This run uses the ASAP7 PDK with modified .lib files. The gates' delay, capacitance and power values were changed, so the results differ from those of the original ASAP7. The other PDK files (.lef, .gds, wire RC) are unchanged.

$ cat config.mk
export PLATFORM = asap7
export DESIGN_NAME = serial_nibble_adder_32bit
export DESIGN_NICKNAME = d
export VERILOG_FILES = /design/src/rtl/serial_nibble_adder_32bit_pkg.sv /design/src/rtl/ripple_carry_adder_4bit.sv /design/src/rtl/serial_nibble_adder_32bit.sv
export SDC_FILE = /design/constraint.sdc
export NUM_CORES = 1
export LEC_CHECK = 0
export BUFFER_PORTS_ARGS = -buffer_cell BUFx2_ASAP7_75t_R
export CORE_ASPECT_RATIO = 1.25
export CORE_MARGIN = 1
export CORE_UTILIZATION = 40
export CORNER = WC
export CTS_CLUSTER_DIAMETER = 25
export DETAILED_ROUTE_END_ITERATION = 8
export PLACE_DENSITY = 0.67
export RECOVER_POWER = 25
export SLEW_MARGIN = 20
export SYNTH_ARGS = -nofsm -noshare
export SYNTH_HDL_FRONTEND = slang
export SYNTH_HIERARCHICAL = 1
export SYNTH_MINIMUM_KEEP_SIZE = 0
export SYNTH_SLANG_ARGS = --single-unit
export TNS_END_PERCENT = 50
export WC_NLDM_LIB_FILES = /design/modified/asap7sc7p5t_AO_RVT_SS_nldm_211120.lib /design/modified/asap7sc7p5t_INVBUF_RVT_SS_nldm_220122.lib /design/modified/asap7sc7p5t_OA_RVT_SS_nldm_211120.lib /design/modified/asap7sc7p5t_SIMPLE_RVT_SS_nldm_211120.lib /design/modified/asap7sc7p5t_SEQ_RVT_SS_nldm_220123.lib
$ cat constraint.sdc
# times in ps, capacitances in fF
create_clock -name clk -period 700 [get_ports clk]
set_clock_uncertainty 15 [all_clocks]
set_input_delay 140 -clock clk [delete_from_list [all_inputs] [get_ports clk]]
set_output_delay 140 -clock clk [all_outputs]
set_load 1 [all_outputs]
$ cat src/rtl/serial_nibble_adder_32bit_pkg.sv
`default_nettype none
// ============================================================================
// Module      : serial_nibble_adder_32bit_pkg
// Description : Shared types and constants for the nibble-serial 32-bit adder.
//               FSM encoding, nibble geometry and a signed-overflow helper.
// Revision    : 1.0 - initial release
// ============================================================================
package serial_nibble_adder_32bit_pkg;

  localparam int NIBBLE_W    = 4;
  localparam int NUM_NIBBLES = 8;
  localparam int CNT_W       = 3;
  localparam int DATA_W      = NIBBLE_W * NUM_NIBBLES;

  // Last nibble index; reaching it ends the BUSY phase.
  localparam logic [CNT_W-1:0] LAST_NIBBLE = CNT_W'(NUM_NIBBLES - 1);

  typedef enum logic [1:0] {
    ST_IDLE = 2'd0,
    ST_BUSY = 2'd1,
    ST_DONE = 2'd2
  } state_t;

  // Two's-complement overflow: like-signed operands producing a result
  // whose sign differs from them.
  function automatic logic signed_ovf(input logic xs, input logic ys, input logic s_msb);
    return (xs == ys) && (s_msb != xs);
  endfunction

endpackage : serial_nibble_adder_32bit_pkg
`default_nettype wire

$ cat src/rtl/ripple_carry_adder_4bit.sv
`default_nettype none
// ============================================================================
// Module      : ripple_carry_adder_4bit
// Description : Combinational 4-bit adder built from four full adders with
//               a rippling carry chain. Used as the per-cycle nibble stage.
// Revision    : 1.0 - initial release
// ============================================================================
module ripple_carry_adder_4bit
  import serial_nibble_adder_32bit_pkg::*;
(
  input  logic [NIBBLE_W-1:0] X,
  input  logic [NIBBLE_W-1:0] Y,
  input  logic                c_in,
  output logic [NIBBLE_W-1:0] S,
  output logic                c_out
);

  // w_c[i] is the carry into bit i; w_c[NIBBLE_W] leaves the stage.
  logic [NIBBLE_W:0] w_c;

  assign w_c[0] = c_in;

  for (genvar i = 0; i < NIBBLE_W; i++) begin : g_fa
    logic w_p;
    assign w_p        = X[i] ^ Y[i];
    assign S[i]       = w_p ^ w_c[i];
    assign w_c[i + 1] = (X[i] & Y[i]) | (w_c[i] & w_p);
  end

  assign c_out = w_c[NIBBLE_W];

endmodule : ripple_carry_adder_4bit
`default_nettype wire

$ cat src/rtl/serial_nibble_adder_32bit.sv
`default_nettype none
// ============================================================================
// Module      : serial_nibble_adder_32bit
// Description : Multi-cycle 32-bit adder. Operands are taken through a
//               valid/ready handshake, summed one nibble per clock (LSB
//               nibble first) through a single 4-bit ripple stage, and the
//               sum/carry are held until the consumer accepts them.
//               Optional macro SERIAL_ADDER_OVF_EN adds the signed overflow
//               output ovf and the operand sign flops that feed it.
// Revision    : 1.0 - initial release
// ============================================================================
module serial_nibble_adder_32bit
  import serial_nibble_adder_32bit_pkg::*;
(
  input  logic              clk,
  input  logic              rst,
  input  logic              in_valid,
  output logic              in_ready,
  input  logic [DATA_W-1:0] X,
  input  logic [DATA_W-1:0] Y,
  input  logic              c_in,
  output logic              out_valid,
  input  logic              out_ready,
  output logic [DATA_W-1:0] S,
  output logic              c_out
`ifdef SERIAL_ADDER_OVF_EN
  ,
  output logic              ovf
`endif
);

  state_t             r_state;
  logic [CNT_W-1:0]   r_cnt;
  logic [DATA_W-1:0]  r_xr;
  logic [DATA_W-1:0]  r_yr;
  logic               r_cr;
  logic [DATA_W-1:0]  r_s;
  logic               r_c_out;
  logic               r_in_ready;
  logic               r_out_valid;

`ifdef SERIAL_ADDER_OVF_EN
  logic               r_xs;
  logic               r_ys;
  logic               r_ovf;
`endif

  logic [NIBBLE_W-1:0] w_nib_sum;
  logic                w_nib_c;

  // Single shared nibble stage: always looks at the low nibble of the
  // operand shift registers and the running carry.
  ripple_carry_adder_4bit u_rca (
    .X     (r_xr[NIBBLE_W-1:0]),
    .Y     (r_yr[NIBBLE_W-1:0]),
    .c_in  (r_cr),
    .S     (w_nib_sum),
    .c_out (w_nib_c)
  );

  // FSM with counter, operand shifters, carry flop and registered outputs.
  always_ff @(posedge clk or posedge rst) begin
    if (rst) begin
      r_state     <= ST_IDLE;
      r_cnt       <= '0;
      r_xr        <= '0;
      r_yr        <= '0;
      r_cr        <= 1'b0;
      r_s         <= '0;
      r_c_out     <= 1'b0;
      r_in_ready  <= 1'b1;
      r_out_valid <= 1'b0;
`ifdef SERIAL_ADDER_OVF_EN
      r_xs        <= 1'b0;
      r_ys        <= 1'b0;
      r_ovf       <= 1'b0;
`endif
    end else begin
      case (r_state)
        ST_IDLE: begin
          if (in_valid) begin
            r_xr       <= X;
            r_yr       <= Y;
            r_cr       <= c_in;
            r_cnt      <= '0;
            // Fresh result: nibbles not yet computed read as zero.
            r_s        <= '0;
            r_c_out    <= 1'b0;
            r_in_ready <= 1'b0;
            r_state    <= ST_BUSY;
`ifdef SERIAL_ADDER_OVF_EN
            r_xs       <= X[DATA_W-1];
            r_ys       <= Y[DATA_W-1];
            r_ovf      <= 1'b0;
`endif
          end
        end

        ST_BUSY: begin
          r_s[{r_cnt, 2'b00} +: NIBBLE_W] <= w_nib_sum;
          r_cr  <= w_nib_c;
          r_xr  <= r_xr >> NIBBLE_W;
          r_yr  <= r_yr >> NIBBLE_W;
          r_cnt <= r_cnt + 1'b1;
          if (r_cnt == LAST_NIBBLE) begin
            r_c_out     <= w_nib_c;
            r_out_valid <= 1'b1;
            r_state     <= ST_DONE;
`ifdef SERIAL_ADDER_OVF_EN
            // The stage sum MSB here is S[31].
            r_ovf       <= signed_ovf(r_xs, r_ys, w_nib_sum[NIBBLE_W-1]);
`endif
          end
        end

        ST_DONE: begin
          // Result handshake; new operands wait for the following IDLE cycle.
          if (out_ready) begin
            r_out_valid <= 1'b0;
            r_in_ready  <= 1'b1;
            r_cnt       <= '0;
            r_state     <= ST_IDLE;
          end
        end

        default: begin
          r_out_valid <= 1'b0;
          r_in_ready  <= 1'b1;
          r_cnt       <= '0;
          r_state     <= ST_IDLE;
        end
      endcase
    end
  end

  assign in_ready  = r_in_ready;
  assign out_valid = r_out_valid;
  assign S         = r_s;
  assign c_out     = r_c_out;
`ifdef SERIAL_ADDER_OVF_EN
  assign ovf       = r_ovf;
`endif

endmodule : serial_nibble_adder_32bit
`default_nettype wire

$ cat asap7_excerpts/config.mk
# Excerpt of asap7/config.mk
# A value set with ?= is a default, which the design's own settings replace.
export DONT_USE_CELLS          = *x1p*_ASAP7* *xp*_ASAP7*
export DONT_USE_CELLS          += SDF* ICG*
export MIN_ROUTING_LAYER       ?= M2
export MIN_CLK_ROUTING_LAYER   ?= M4
export MAX_ROUTING_LAYER       ?= M7
$ cat asap7_excerpts/tech.lef
# Excerpt of asap7/lef/asap7_tech_1x_201209.lef
LAYER M1
  TYPE ROUTING ;
  DIRECTION VERTICAL ;
  PITCH 0.036 ;
  WIDTH 0.018 ;
END M1
LAYER M2
  TYPE ROUTING ;
  DIRECTION HORIZONTAL ;
  WIDTH 0.018 ;
  PITCH 0.045 0.036 ;
END M2
LAYER M3
  TYPE ROUTING ;
  DIRECTION VERTICAL ;
  PITCH 0.036 ;
  WIDTH 0.018 ;
END M3
LAYER M4
  TYPE ROUTING ;
  DIRECTION HORIZONTAL ;
  PITCH 0.048 ;
  WIDTH 0.024 ;
END M4
LAYER M5
  TYPE ROUTING ;
  DIRECTION VERTICAL ;
  PITCH 0.048 ;
  WIDTH 0.024 ;
END M5
LAYER M6
  TYPE ROUTING ;
  DIRECTION HORIZONTAL ;
  PITCH 0.064 ;
  WIDTH 0.032 ;
END M6
LAYER M7
  TYPE ROUTING ;
  DIRECTION VERTICAL ;
  PITCH 0.064 ;
  WIDTH 0.032 ;
  TYPE ROUTING ;
  DIRECTION VERTICAL ;
END M7
# Excerpt of asap7/lef/asap7sc7p5t_28_R_1x_220121a.lef
SITE asap7sc7p5t
  CLASS CORE ;
  SIZE 0.054 BY 0.270 ;
END asap7sc7p5t
$ cat asap7_excerpts/setRC.tcl
# Excerpt of asap7/setRC.tcl
# kohm/um and fF/um, for estimates until the routed wires are extracted.
set_layer_rc -layer M2 -resistance 4.62311E-02 -capacitance 1.84542E-01
set_layer_rc -layer M3 -resistance 3.63251E-02 -capacitance 1.53955E-01
set_layer_rc -layer M4 -resistance 2.03083E-02 -capacitance 1.89434E-01
set_layer_rc -layer M5 -resistance 1.93005E-02 -capacitance 1.71593E-01
set_layer_rc -layer M6 -resistance 1.18619E-02 -capacitance 1.76146E-01
set_layer_rc -layer M7 -resistance 1.25311E-02 -capacitance 1.47030E-01
set_wire_rc -signal -resistance 3.23151E-02 -capacitance 1.73323E-01
set_wire_rc -clock -resistance 5.13971E-02 -capacitance 1.44549E-01
$ cat asap7_excerpts/modified/cells.lib
/* modified .lib: these are not the original PDK's values */
/* An excerpt, not the whole library; the values are the modified ones that the flow read. Cells:
   for some kinds of gate, the type with the most total area after synthesis. Some cells of the
   worst setup path after synthesis are included. Delay tables are given for some arcs of that path,
   cut to the rows and columns near its slews and loads. Where several tables fit an arc's edges,
   the slowest sets its delay; tables that set no delay on this path are left out. The other tables
   are samples, cut to their first index points. All files have the units and conditions of the
   first. Other cells, attributes and tables are omitted. */
/* /design/modified/asap7sc7p5t_AO_RVT_SS_nldm_211120.lib (modified) */
library (asap7sc7p5t_AO_RVT_SS_nldm_211120) {
  delay_model : table_lookup;
  capacitive_load_unit (1,ff);
  leakage_power_unit : "1pW";
  time_unit : "1ps";
  voltage_unit : "1V";
  input_threshold_pct_fall : 50;
  input_threshold_pct_rise : 50;
  nom_voltage : 0.63;
  output_threshold_pct_fall : 50;
  output_threshold_pct_rise : 50;
  slew_lower_threshold_pct_fall : 10;
  slew_lower_threshold_pct_rise : 10;
  slew_upper_threshold_pct_fall : 90;
  slew_upper_threshold_pct_rise : 90;
  lu_table_template (delay_template_7x7_x1) {
    variable_1 : input_net_transition;
    variable_2 : total_output_net_capacitance;
  }
  power_lut_template (power_template_7x7_x1) {
    variable_1 : input_transition_time;
    variable_2 : total_output_net_capacitance;
  }
  cell (AOI21x1_ASAP7_75t_R) {
    area : 0.11664;
    leakage_power () {
      value : 1392.75;
    }
    pin (Y) {
      direction : output;
      function : "(!A1 * !B) + (!A2 * !B)";
      max_capacitance : 23.04;
      timing () {
        related_pin : "A1";
        timing_sense : negative_unate;
        timing_type : combinational;
        cell_rise (delay_template_7x7_x1) {
          index_1 ("5, 10, 20");
          index_2 ("0.36, 0.72");
          values ( \
            "11.4423, 13.7776", \
            "12.5717, 14.924", \
            "14.7092, 17.1764" \
          );
        }
      }
      internal_power () {
        related_pin : "B";
        when : "(!A1 * !A2)";
        rise_power (power_template_7x7_x1) {
          index_1 ("5, 10, 20");
          index_2 ("0.36, 0.72, 1.44");
          values ( \
            "0.188613, 0.190922, 0.193169", \
            "0.185362, 0.186587, 0.189766", \
            "0.181611, 0.182817, 0.184221" \
          );
        }
      }
    }
    pin (A1) {
      direction : input;
      capacitance : 1.16328;
    }
    pin (A2) {
      direction : input;
      capacitance : 1.00045;
    }
    pin (B) {
      direction : input;
      capacitance : 1.20498;
    }
  }
}
/* /design/modified/asap7sc7p5t_INVBUF_RVT_SS_nldm_220122.lib (modified) */
library (asap7sc7p5t_INVBUF_RVT_SS_nldm_211120) {
  lu_table_template (delay_template_7x7_x1) {
    variable_1 : input_net_transition;
    variable_2 : total_output_net_capacitance;
  }
  cell (BUFx2_ASAP7_75t_R) {
    area : 0.0729;
    leakage_power () {
      value : 2036.77;
    }
    pin (Y) {
      direction : output;
      function : "A";
      max_capacitance : 92.16;
      timing () {
        related_pin : "A";
        timing_sense : positive_unate;
        timing_type : combinational;
        cell_rise (delay_template_7x7_x1) {
          index_1 ("5, 10, 20, 40");
          index_2 ("2.88, 5.76");
          values ( \
            "26.1402, 34.6416", \
            "27.8305, 36.2444", \
            "30.95, 39.4591", \
            "36.9564, 45.4735" \
          );
        }
      }
    }
    pin (A) {
      direction : input;
      capacitance : 0.552085;
    }
  }
  cell (INVx1_ASAP7_75t_R) {
    area : 0.04374;
    leakage_power () {
      value : 756.659;
    }
    pin (Y) {
      direction : output;
      function : "!A";
      max_capacitance : 46.08;
      timing () {
        related_pin : "A";
        timing_sense : negative_unate;
        timing_type : combinational;
        cell_fall (delay_template_7x7_x1) {
          index_1 ("20, 40");
          index_2 ("0.72, 1.44, 2.88, 5.76");
          values ( \
            "13.0549, 16.9179, 23.7735, 37.4549", \
            "17.6036, 23.0628, 31.2857, 44.955" \
          );
        }
      }
    }
    pin (A) {
      direction : input;
      capacitance : 0.486163;
    }
  }
}
/* /design/modified/asap7sc7p5t_OA_RVT_SS_nldm_211120.lib (modified) */
library (asap7sc7p5t_OA_RVT_SS_nldm_211120) {
  lu_table_template (delay_template_7x7_x1) {
    variable_1 : input_net_transition;
    variable_2 : total_output_net_capacitance;
  }
  power_lut_template (power_template_7x7_x1) {
    variable_1 : input_transition_time;
    variable_2 : total_output_net_capacitance;
  }
  cell (OA211x2_ASAP7_75t_R) {
    area : 0.11664;
    leakage_power () {
      value : 1997.8;
    }
    pin (Y) {
      direction : output;
      function : "(A1 * B * C) + (A2 * B * C)";
      max_capacitance : 92.16;
      internal_power () {
        related_pin : "C";
        when : "(!A1 * A2 * B)";
        rise_power (power_template_7x7_x1) {
          index_1 ("5, 10");
          index_2 ("1.44, 2.88");
          values ( \
            "0.118247, 0.121346", \
            "0.117691, 0.120799" \
          );
        }
      }
    }
    pin (A1) {
      direction : input;
      capacitance : 0.561122;
    }
    pin (A2) {
      direction : input;
      capacitance : 0.59694;
    }
    pin (B) {
      direction : input;
      capacitance : 0.452528;
    }
    pin (C) {
      direction : input;
      capacitance : 0.465193;
    }
  }
  cell (OA21x2_ASAP7_75t_R) {
    area : 0.10206;
    pin (Y) {
      direction : output;
      function : "(A1 * B) + (A2 * B)";
      max_capacitance : 92.16;
      timing () {
        related_pin : "A1";
        timing_sense : positive_unate;
        timing_type : combinational;
        cell_rise (delay_template_7x7_x1) {
          index_1 ("20, 40");
          index_2 ("1.44, 2.88");
          values ( \
            "20.7566, 24.1683", \
            "24.616, 28.0157" \
          );
        }
      }
    }
    pin (A1) {
      direction : input;
      capacitance : 0.636126;
    }
    pin (A2) {
      direction : input;
      capacitance : 0.673226;
    }
    pin (B) {
      direction : input;
      capacitance : 0.659194;
    }
  }
}
/* /design/modified/asap7sc7p5t_SIMPLE_RVT_SS_nldm_211120.lib (modified) */
library (asap7sc7p5t_SIMPLE_RVT_SS_nldm_211120) {
  lu_table_template (delay_template_7x7_x1) {
    variable_1 : input_net_transition;
    variable_2 : total_output_net_capacitance;
  }
  cell (AND3x1_ASAP7_75t_R) {
    area : 0.08748;
    leakage_power () {
      value : 2005.37;
    }
    pin (Y) {
      direction : output;
      function : "(A * B * C)";
      max_capacitance : 46.08;
      timing () {
        related_pin : "A";
        timing_sense : positive_unate;
        timing_type : combinational;
        cell_rise (delay_template_7x7_x1) {
          index_1 ("5, 10, 20");
          index_2 ("0.72, 1.44");
          values ( \
            "18.7705, 22.1852", \
            "19.4791, 22.8736", \
            "21.1032, 24.5077" \
          );
        }
      }
    }
    pin (A) {
      direction : input;
      capacitance : 0.570615;
    }
    pin (B) {
      direction : input;
      capacitance : 0.531578;
    }
    pin (C) {
      direction : input;
      capacitance : 0.530757;
    }
  }
  cell (FAx1_ASAP7_75t_R) {
    area : 0.20412;
    leakage_power () {
      value : 3247.7;
    }
    pin (CON) {
      direction : output;
      function : "(!A * !B) + (!A * !CI) + (!B * !CI)";
      max_capacitance : 46.08;
      timing () {
        related_pin : "CI";
        timing_sense : negative_unate;
        timing_type : combinational;
        when : "(!A * B)";
        cell_rise (delay_template_7x7_x1) {
          index_1 ("5, 10, 20");
          index_2 ("0.72, 1.44");
          values ( \
            "17.0505, 22.7959", \
            "17.8791, 23.6843", \
            "19.5279, 25.3373" \
          );
        }
      }
    }
    pin (SN) {
      direction : output;
      function : "(A * B * !CI) + (A * !B * CI) + (!A * B * CI) + (!A * !B * !CI)";
      max_capacitance : 46.08;
    }
    pin (A) {
      direction : input;
      capacitance : 1.44602;
    }
    pin (B) {
      direction : input;
      capacitance : 1.5822;
    }
    pin (CI) {
      direction : input;
      capacitance : 1.20065;
    }
  }
  cell (NAND2x1_ASAP7_75t_R) {
    area : 0.08748;
    leakage_power () {
      value : 1132.09;
    }
    pin (Y) {
      direction : output;
      function : "(!A) + (!B)";
      max_capacitance : 46.08;
      timing () {
        related_pin : "A";
        timing_sense : negative_unate;
        timing_type : combinational;
        cell_rise (delay_template_7x7_x1) {
          index_1 ("5, 10, 20");
          index_2 ("0.72, 1.44");
          values ( \
            "9.96349, 13.1228", \
            "11.0579, 14.2443", \
            "13.4127, 16.5797" \
          );
        }
      }
    }
    pin (A) {
      direction : input;
      capacitance : 1.04514;
    }
    pin (B) {
      direction : input;
      capacitance : 1.04462;
    }
  }
  cell (NOR2x1_ASAP7_75t_R) {
    area : 0.08748;
    leakage_power () {
      value : 1311.95;
    }
    pin (Y) {
      direction : output;
      function : "(!A * !B)";
      max_capacitance : 46.08;
      timing () {
        related_pin : "A";
        timing_sense : negative_unate;
        timing_type : combinational;
        cell_rise (delay_template_7x7_x1) {
          index_1 ("5, 10, 20");
          index_2 ("0.72, 1.44, 2.88");
          values ( \
            "13.3869, 17.851, 26.6818", \
            "14.9537, 19.4509, 28.318", \
            "17.6661, 22.1969, 31.1179" \
          );
        }
      }
    }
    pin (A) {
      direction : input;
      capacitance : 1.17526;
    }
    pin (B) {
      direction : input;
      capacitance : 1.19457;
    }
  }
  cell (OR3x1_ASAP7_75t_R) {
    area : 0.08748;
    leakage_power () {
      value : 1406.04;
    }
    pin (Y) {
      direction : output;
      function : "(A) + (B) + (C)";
      max_capacitance : 46.08;
      timing () {
        related_pin : "A";
        timing_sense : positive_unate;
        timing_type : combinational;
        cell_rise (delay_template_7x7_x1) {
          index_1 ("5, 10, 20");
          index_2 ("0.72, 1.44, 2.88");
          values ( \
            "11.358, 14.2353, 19.749", \
            "12.3876, 15.2792, 20.8188", \
            "14.4411, 17.3173, 22.7939" \
          );
        }
      }
    }
    pin (A) {
      direction : input;
      capacitance : 0.543687;
    }
    pin (B) {
      direction : input;
      capacitance : 0.505794;
    }
    pin (C) {
      direction : input;
      capacitance : 0.50631;
    }
  }
  cell (TIEHIx1_ASAP7_75t_R) {
    area : 0.04374;
    leakage_power () {
      value : 1.04952;
    }
    pin (H) {
      direction : output;
      function : "1";
    }
  }
}
/* /design/modified/asap7sc7p5t_SEQ_RVT_SS_nldm_220123.lib (modified) */
library (asap7sc7p5t_SEQ_RVT_SS_nldm_220123) {
  lu_table_template (delay_template_7x7) {
    variable_1 : input_net_transition;
    variable_2 : total_output_net_capacitance;
  }
  power_lut_template (passive_power_template_7x1) {
    variable_1 : input_transition_time;
  }
  cell (DFFASRHQNx1_ASAP7_75t_R) {
    area : 0.37908;
    leakage_power () {
      value : 3764.13;
    }
    pin (QN) {
      direction : output;
      function : "IQN";
      max_capacitance : 46.08;
      timing () {
        related_pin : "CLK";
        timing_sense : non_unate;
        timing_type : rising_edge;
        cell_rise (delay_template_7x7) {
          index_1 ("5, 10, 20");
          index_2 ("1.44, 2.88");
          values ( \
            "54.3022, 63.0659", \
            "55.5091, 64.2702", \
            "57.9311, 66.6933" \
          );
        }
      }
    }
    pin (CLK) {
      direction : input;
      capacitance : 0.355865;
      internal_power () {
        when : "(!D * !RESETN * !SETN * !QN)";
        rise_power (passive_power_template_7x1) {
          index_1 ("5, 10");
          values ( \
            "0.197409, 0.195947" \
          );
        }
      }
    }
    pin (D) {
      direction : input;
      capacitance : 0.432805;
    }
    pin (RESETN) {
      direction : input;
      capacitance : 0.5773;
    }
    pin (SETN) {
      direction : input;
      capacitance : 0.841656;
    }
    ff (IQN,IQNN) {
      clear : "!SETN";
      clocked_on : "CLK";
      next_state : "!D";
      preset : "!RESETN";
    }
  }
}
(results with the modified .lib)
The excerpt's cells in the synthesized netlist
instances and area
  library cell                   number  total area (µm²)
  DFFASRHQNx1                    105     39.803
  AOI21x1                        57      6.648
  OA211x2                        57      6.648
  OR3x1                          61      5.336
  INVx1                          114     4.986
  OA21x2                         37      3.776
  BUFx2                          30      2.187
  FAx1                           4       0.816
  NAND2x1                        5       0.437
  AND3x1                         2       0.175
  NOR2x1                         1       0.087
  TIEHIx1                        1       0.044
  types not in the excerpt (15)  90      10.264
  all cells                      564     81.211

Worst setup path after synthesis, arc by arc
Ideal clock, no wire load.

launch
  path type = register to register
  clock arrival at the launching flip-flop = 0.0 ps

arcs
  library cell  arc        edges         slew at the input (ps)  fanout  load capacitance (fF)  cell delay (ps)
  DFFASRHQNx1   CLK -> QN  rise -> rise  0.0                     2       1.64                   54.3
  INVx1         A -> Y     rise -> fall  28.9                    1       1.58                   20.4
  FAx1          B -> CON   fall -> rise  22.1                    1       1.38                   27.3
  INVx3         A -> Y     rise -> fall  43.6                    1       1.20                   14.3
  FAx1          CI -> CON  fall -> rise  14.4                    1       1.38                   23.9
  INVx3         A -> Y     rise -> fall  43.6                    1       1.20                   14.3
  FAx1          CI -> CON  fall -> rise  14.4                    1       1.38                   23.9
  INVx3         A -> Y     rise -> fall  43.6                    1       1.20                   14.3
  FAx1          CI -> SN   fall -> fall  14.4                    1       1.38                   48.2
  INVx3         A -> Y     fall -> rise  34.4                    1       0.55                   12.3
  BUFx2         A -> Y     rise -> rise  13.6                    8       5.04                   35.3
  OA21x2        A1 -> Y    rise -> rise  36.4                    1       0.43                   21.5

end of the path
  data arrival time = 310.1 ps
  required time = 663.9 ps
  path slack = 353.8 ps

(results with the modified .lib)
==> results.md <==
* Post-CTS resize count at 0
* Fin crit share at roughly 78%
* Pleak at approximately 770 nW
* Tot GR Track Use at 7.55%
* # DRC at 0
* Status: finished, final reports clean
* Setup bufs post-CTS at 0
* Synthesized instance count at 564
* Layout net count at just over 800
* Ant. Diodes at 0
* First-pass GRT wire length at roughly 2600 um
* Synth area leaders: DFFASRHQNx1 (49%), AOI21x1 (8.2%), OA211x2 (8.2%)
* Max cap viols at 0
* Pwr Density at ~7700 mW/mm^2
* CP Max Fanout at 34
* Vias at around 5600
* Placeable core area at around 200 sq um
* Routed wire per std cell at between 1.5 and 2 um
* Vias/cell at 6.53
* Detailed Route WL at roughly 1600 um
* Setup crit end kind: asynchronous set/reset pin
* Endpoints failing hold at 0
* CTS buffer count at 9
* CTS tree: done
* Buffers on Ports at 103
* Synth Flop Type: DFFASRHQNx1
* Yosys top cell by area: DFFASRHQNx1
* Largest net degree at the start of global routing at 89
* Die area at approximately 260 sq um
* FMAX at ~1800 MHz
* Placed Area at approximately 90 sq um
* Hpwl dp at between 1000 and 1500 um
* Area delta synth->final at 15.9%
* Sequential fraction of the synthesis area at between 40% and 50%
* Setup violators final at 0
* Post-Syn Area at approximately 81 sq um
* Horiz. Die Dim at 14.7 um
* Fraction of layout instances using a drive strength above 1 at 31.5%
* Total negative slack at 0 ps
* Detailed Route Iter0 Violations at 190
* #FFs+latches synth at between 100 and 150
* Root buf cell: BUFx4
* Remaining global-route overflow at 0
* Worst min path class: flop to flop
* Critical path data arrival time at 629 ps
* Die H at 17.9 um
* DR pass1 iterations at 4
* CP required at approximately 780 ps
* CTS Sinks at between 100 and 150
* Worst VDD drop at 2.37 mV
* Cts hold-fix bufs at 0
* Worst-Skew Late Latency at slightly above 80 ps
* FILL cells at about 1100
* Final non-filler cell total at between 800 and 900
* Slew Limit Fails at 0
* Critical Path Start Type: input pin
* Layout Cell Area excl Fill at roughly 94 sq um
* Yosys cell types at 27
* RSZ-0062 raised after global routing: false
* Post-route ant nets at 0
* H-tree levels at 3
* Final worst path period need at roughly 550 ps
* Dpl cells at ~850
* Clock tree buffer depth at 2
* Synth Area per Inst at 0.144 sq um
* Worst Tran Pin Value at 263 ps
* IO Pins at ~100
* Initial core utilization at about two fifths
* Post-synth top area share at 49.0%
* WS Path Type: input pin to asynchronous set/reset pin
* Row cnt at just under 60
* CTS clock-pin slew for the worst setup and hold paths at about 32 ps
* Vias in the first global route at between 5000 and 6000
* GP Congestion at 0.567
* FFs w/ async S/R, synth at 100%
* Ys Warns at 33
* Worst slew margin at about 18%
==> worst paths after layout <==
path | cells past startpoint | start | end | slack, ps
setup reg to reg | 4 | r_state[1]$_DFFE_PP0P_ | r_yr[14]$_DFFE_PP0P_ | 219
min in group asynchronous | 2 | rst | r_xr[4]$_DFFE_PP0P_ | 124
setup / recovery | 5 | rst | S[23]$_DFFE_PP0P_ | 154
max in group clk | 4 | r_state[1]$_DFFE_PP0P_ | r_yr[14]$_DFFE_PP0P_ | 219
hold reg to reg | 1 | r_yr[24]$_DFFE_PP0P_ | r_yr[24]$_DFFE_PP0P_ | 40
hold / removal | 1 | r_yr[24]$_DFFE_PP0P_ | r_yr[24]$_DFFE_PP0P_ | 40
==> final cells by class <==
cell class	instances	area, sq um	area share [%]
clock inverter	4	0.248	0.263
timing repair buffer	115	8.63	9.17
clock buffer	11	1.09	1.16
tie	105	4.59	4.88
tap	116	3.38	3.59
multi-input combinational	283	30.6	32.6
sequential	105	39.8	42.3
inverter	124	5.72	6.07
==> cell usage in the layout (no fill, tap or decap), types with 5 or more instances in the layout <==
cell type	n
BUFx4	9
TIEHIx1	105
OR3x1	61
NAND2x1	5
INVx1	116
OA21x2	37
AO22x1	8
INVx3	9
BUFx2	110
OA211x2	57
DFFASRHQNx1	105
AOI21x1	57
OAI21x1	34
AO21x1	7
==> state kept, by name, indices dropped and copies added, names as in the netlist <==
name	flops
c_out	1
r_xr	32
r_cr	1
r_cnt	3
r_state	2
in_ready	1
S	32
out_valid	1
r_yr	32
==> worst max-delay path, cell delays in order <==
cell and delay (ps):
BUFx2 21, INVx1 116, BUFx2 127, BUFx2 117, BUFx2 87
==> cells by family after synthesis <==
| kind of cell | synth area share [%] |
|---|---|
| DFF | 49.0 |
| other | 0.0539 |
| and+or+nand+nor | 8.51 |
| AOI/OAI and AO/OA | 28.2 |
| adders and majority gates | 1.01 |
| buffers and inverters | 13.2 |
==> cell usage after synthesis (2+ instances only) <==
master,count
AND3x1,2
AO21x1,8
AO22x1,8
AOI21x1,57
BUFx12f,5
BUFx2,30
BUFx3,13
BUFx4f,2
DFFASRHQNx1,105
FAx1,4
INVx1,114
INVx3,8
NAND2x1,5
OA211x2,57
OA21x2,37
OAI21x1,34
OR3x1,61
OR4x1,4
OR5x1,2
==> power breakdown <==
group	switching (mW)	internal, mW
registers	0.0553	0.213
clock network	0.0383	0.0246
logic	0.208	0.182
==> layer usage <==
metal	global-route usage (%)	wire, um	share of wire (%)	up-vias
M1	-	-	-	2109
M5	2.63	59	3.7	0
M4	2.25	146	9.2	55
M6	0	0	0	0
M2	16.8	567	36	3143
M3	15.4	818	51	329
M7	0	0	0	-
==> stage by stage <==
| stage | hold slack (ps) | utilization [%] | setup WS (ps) | power (mW) |
|---|---|---|---|---|
| finish | 40.4 | 47.4 | 154 | 0.723 |
| global route | 43.0 | 47.4 | 127 | 0.757 |
| CTS | 41.2 | 47.3 | 227 | 0.728 |
| detailed placement | 41.7 | 46.6 | 233 | 0.666 |
| global placement | 41.1 | 46.4 | 239 | 0.655 |
| floorplan | 39.3 | - | 76.0 | 0.630 |
Power figures use the tool's default switching activity.
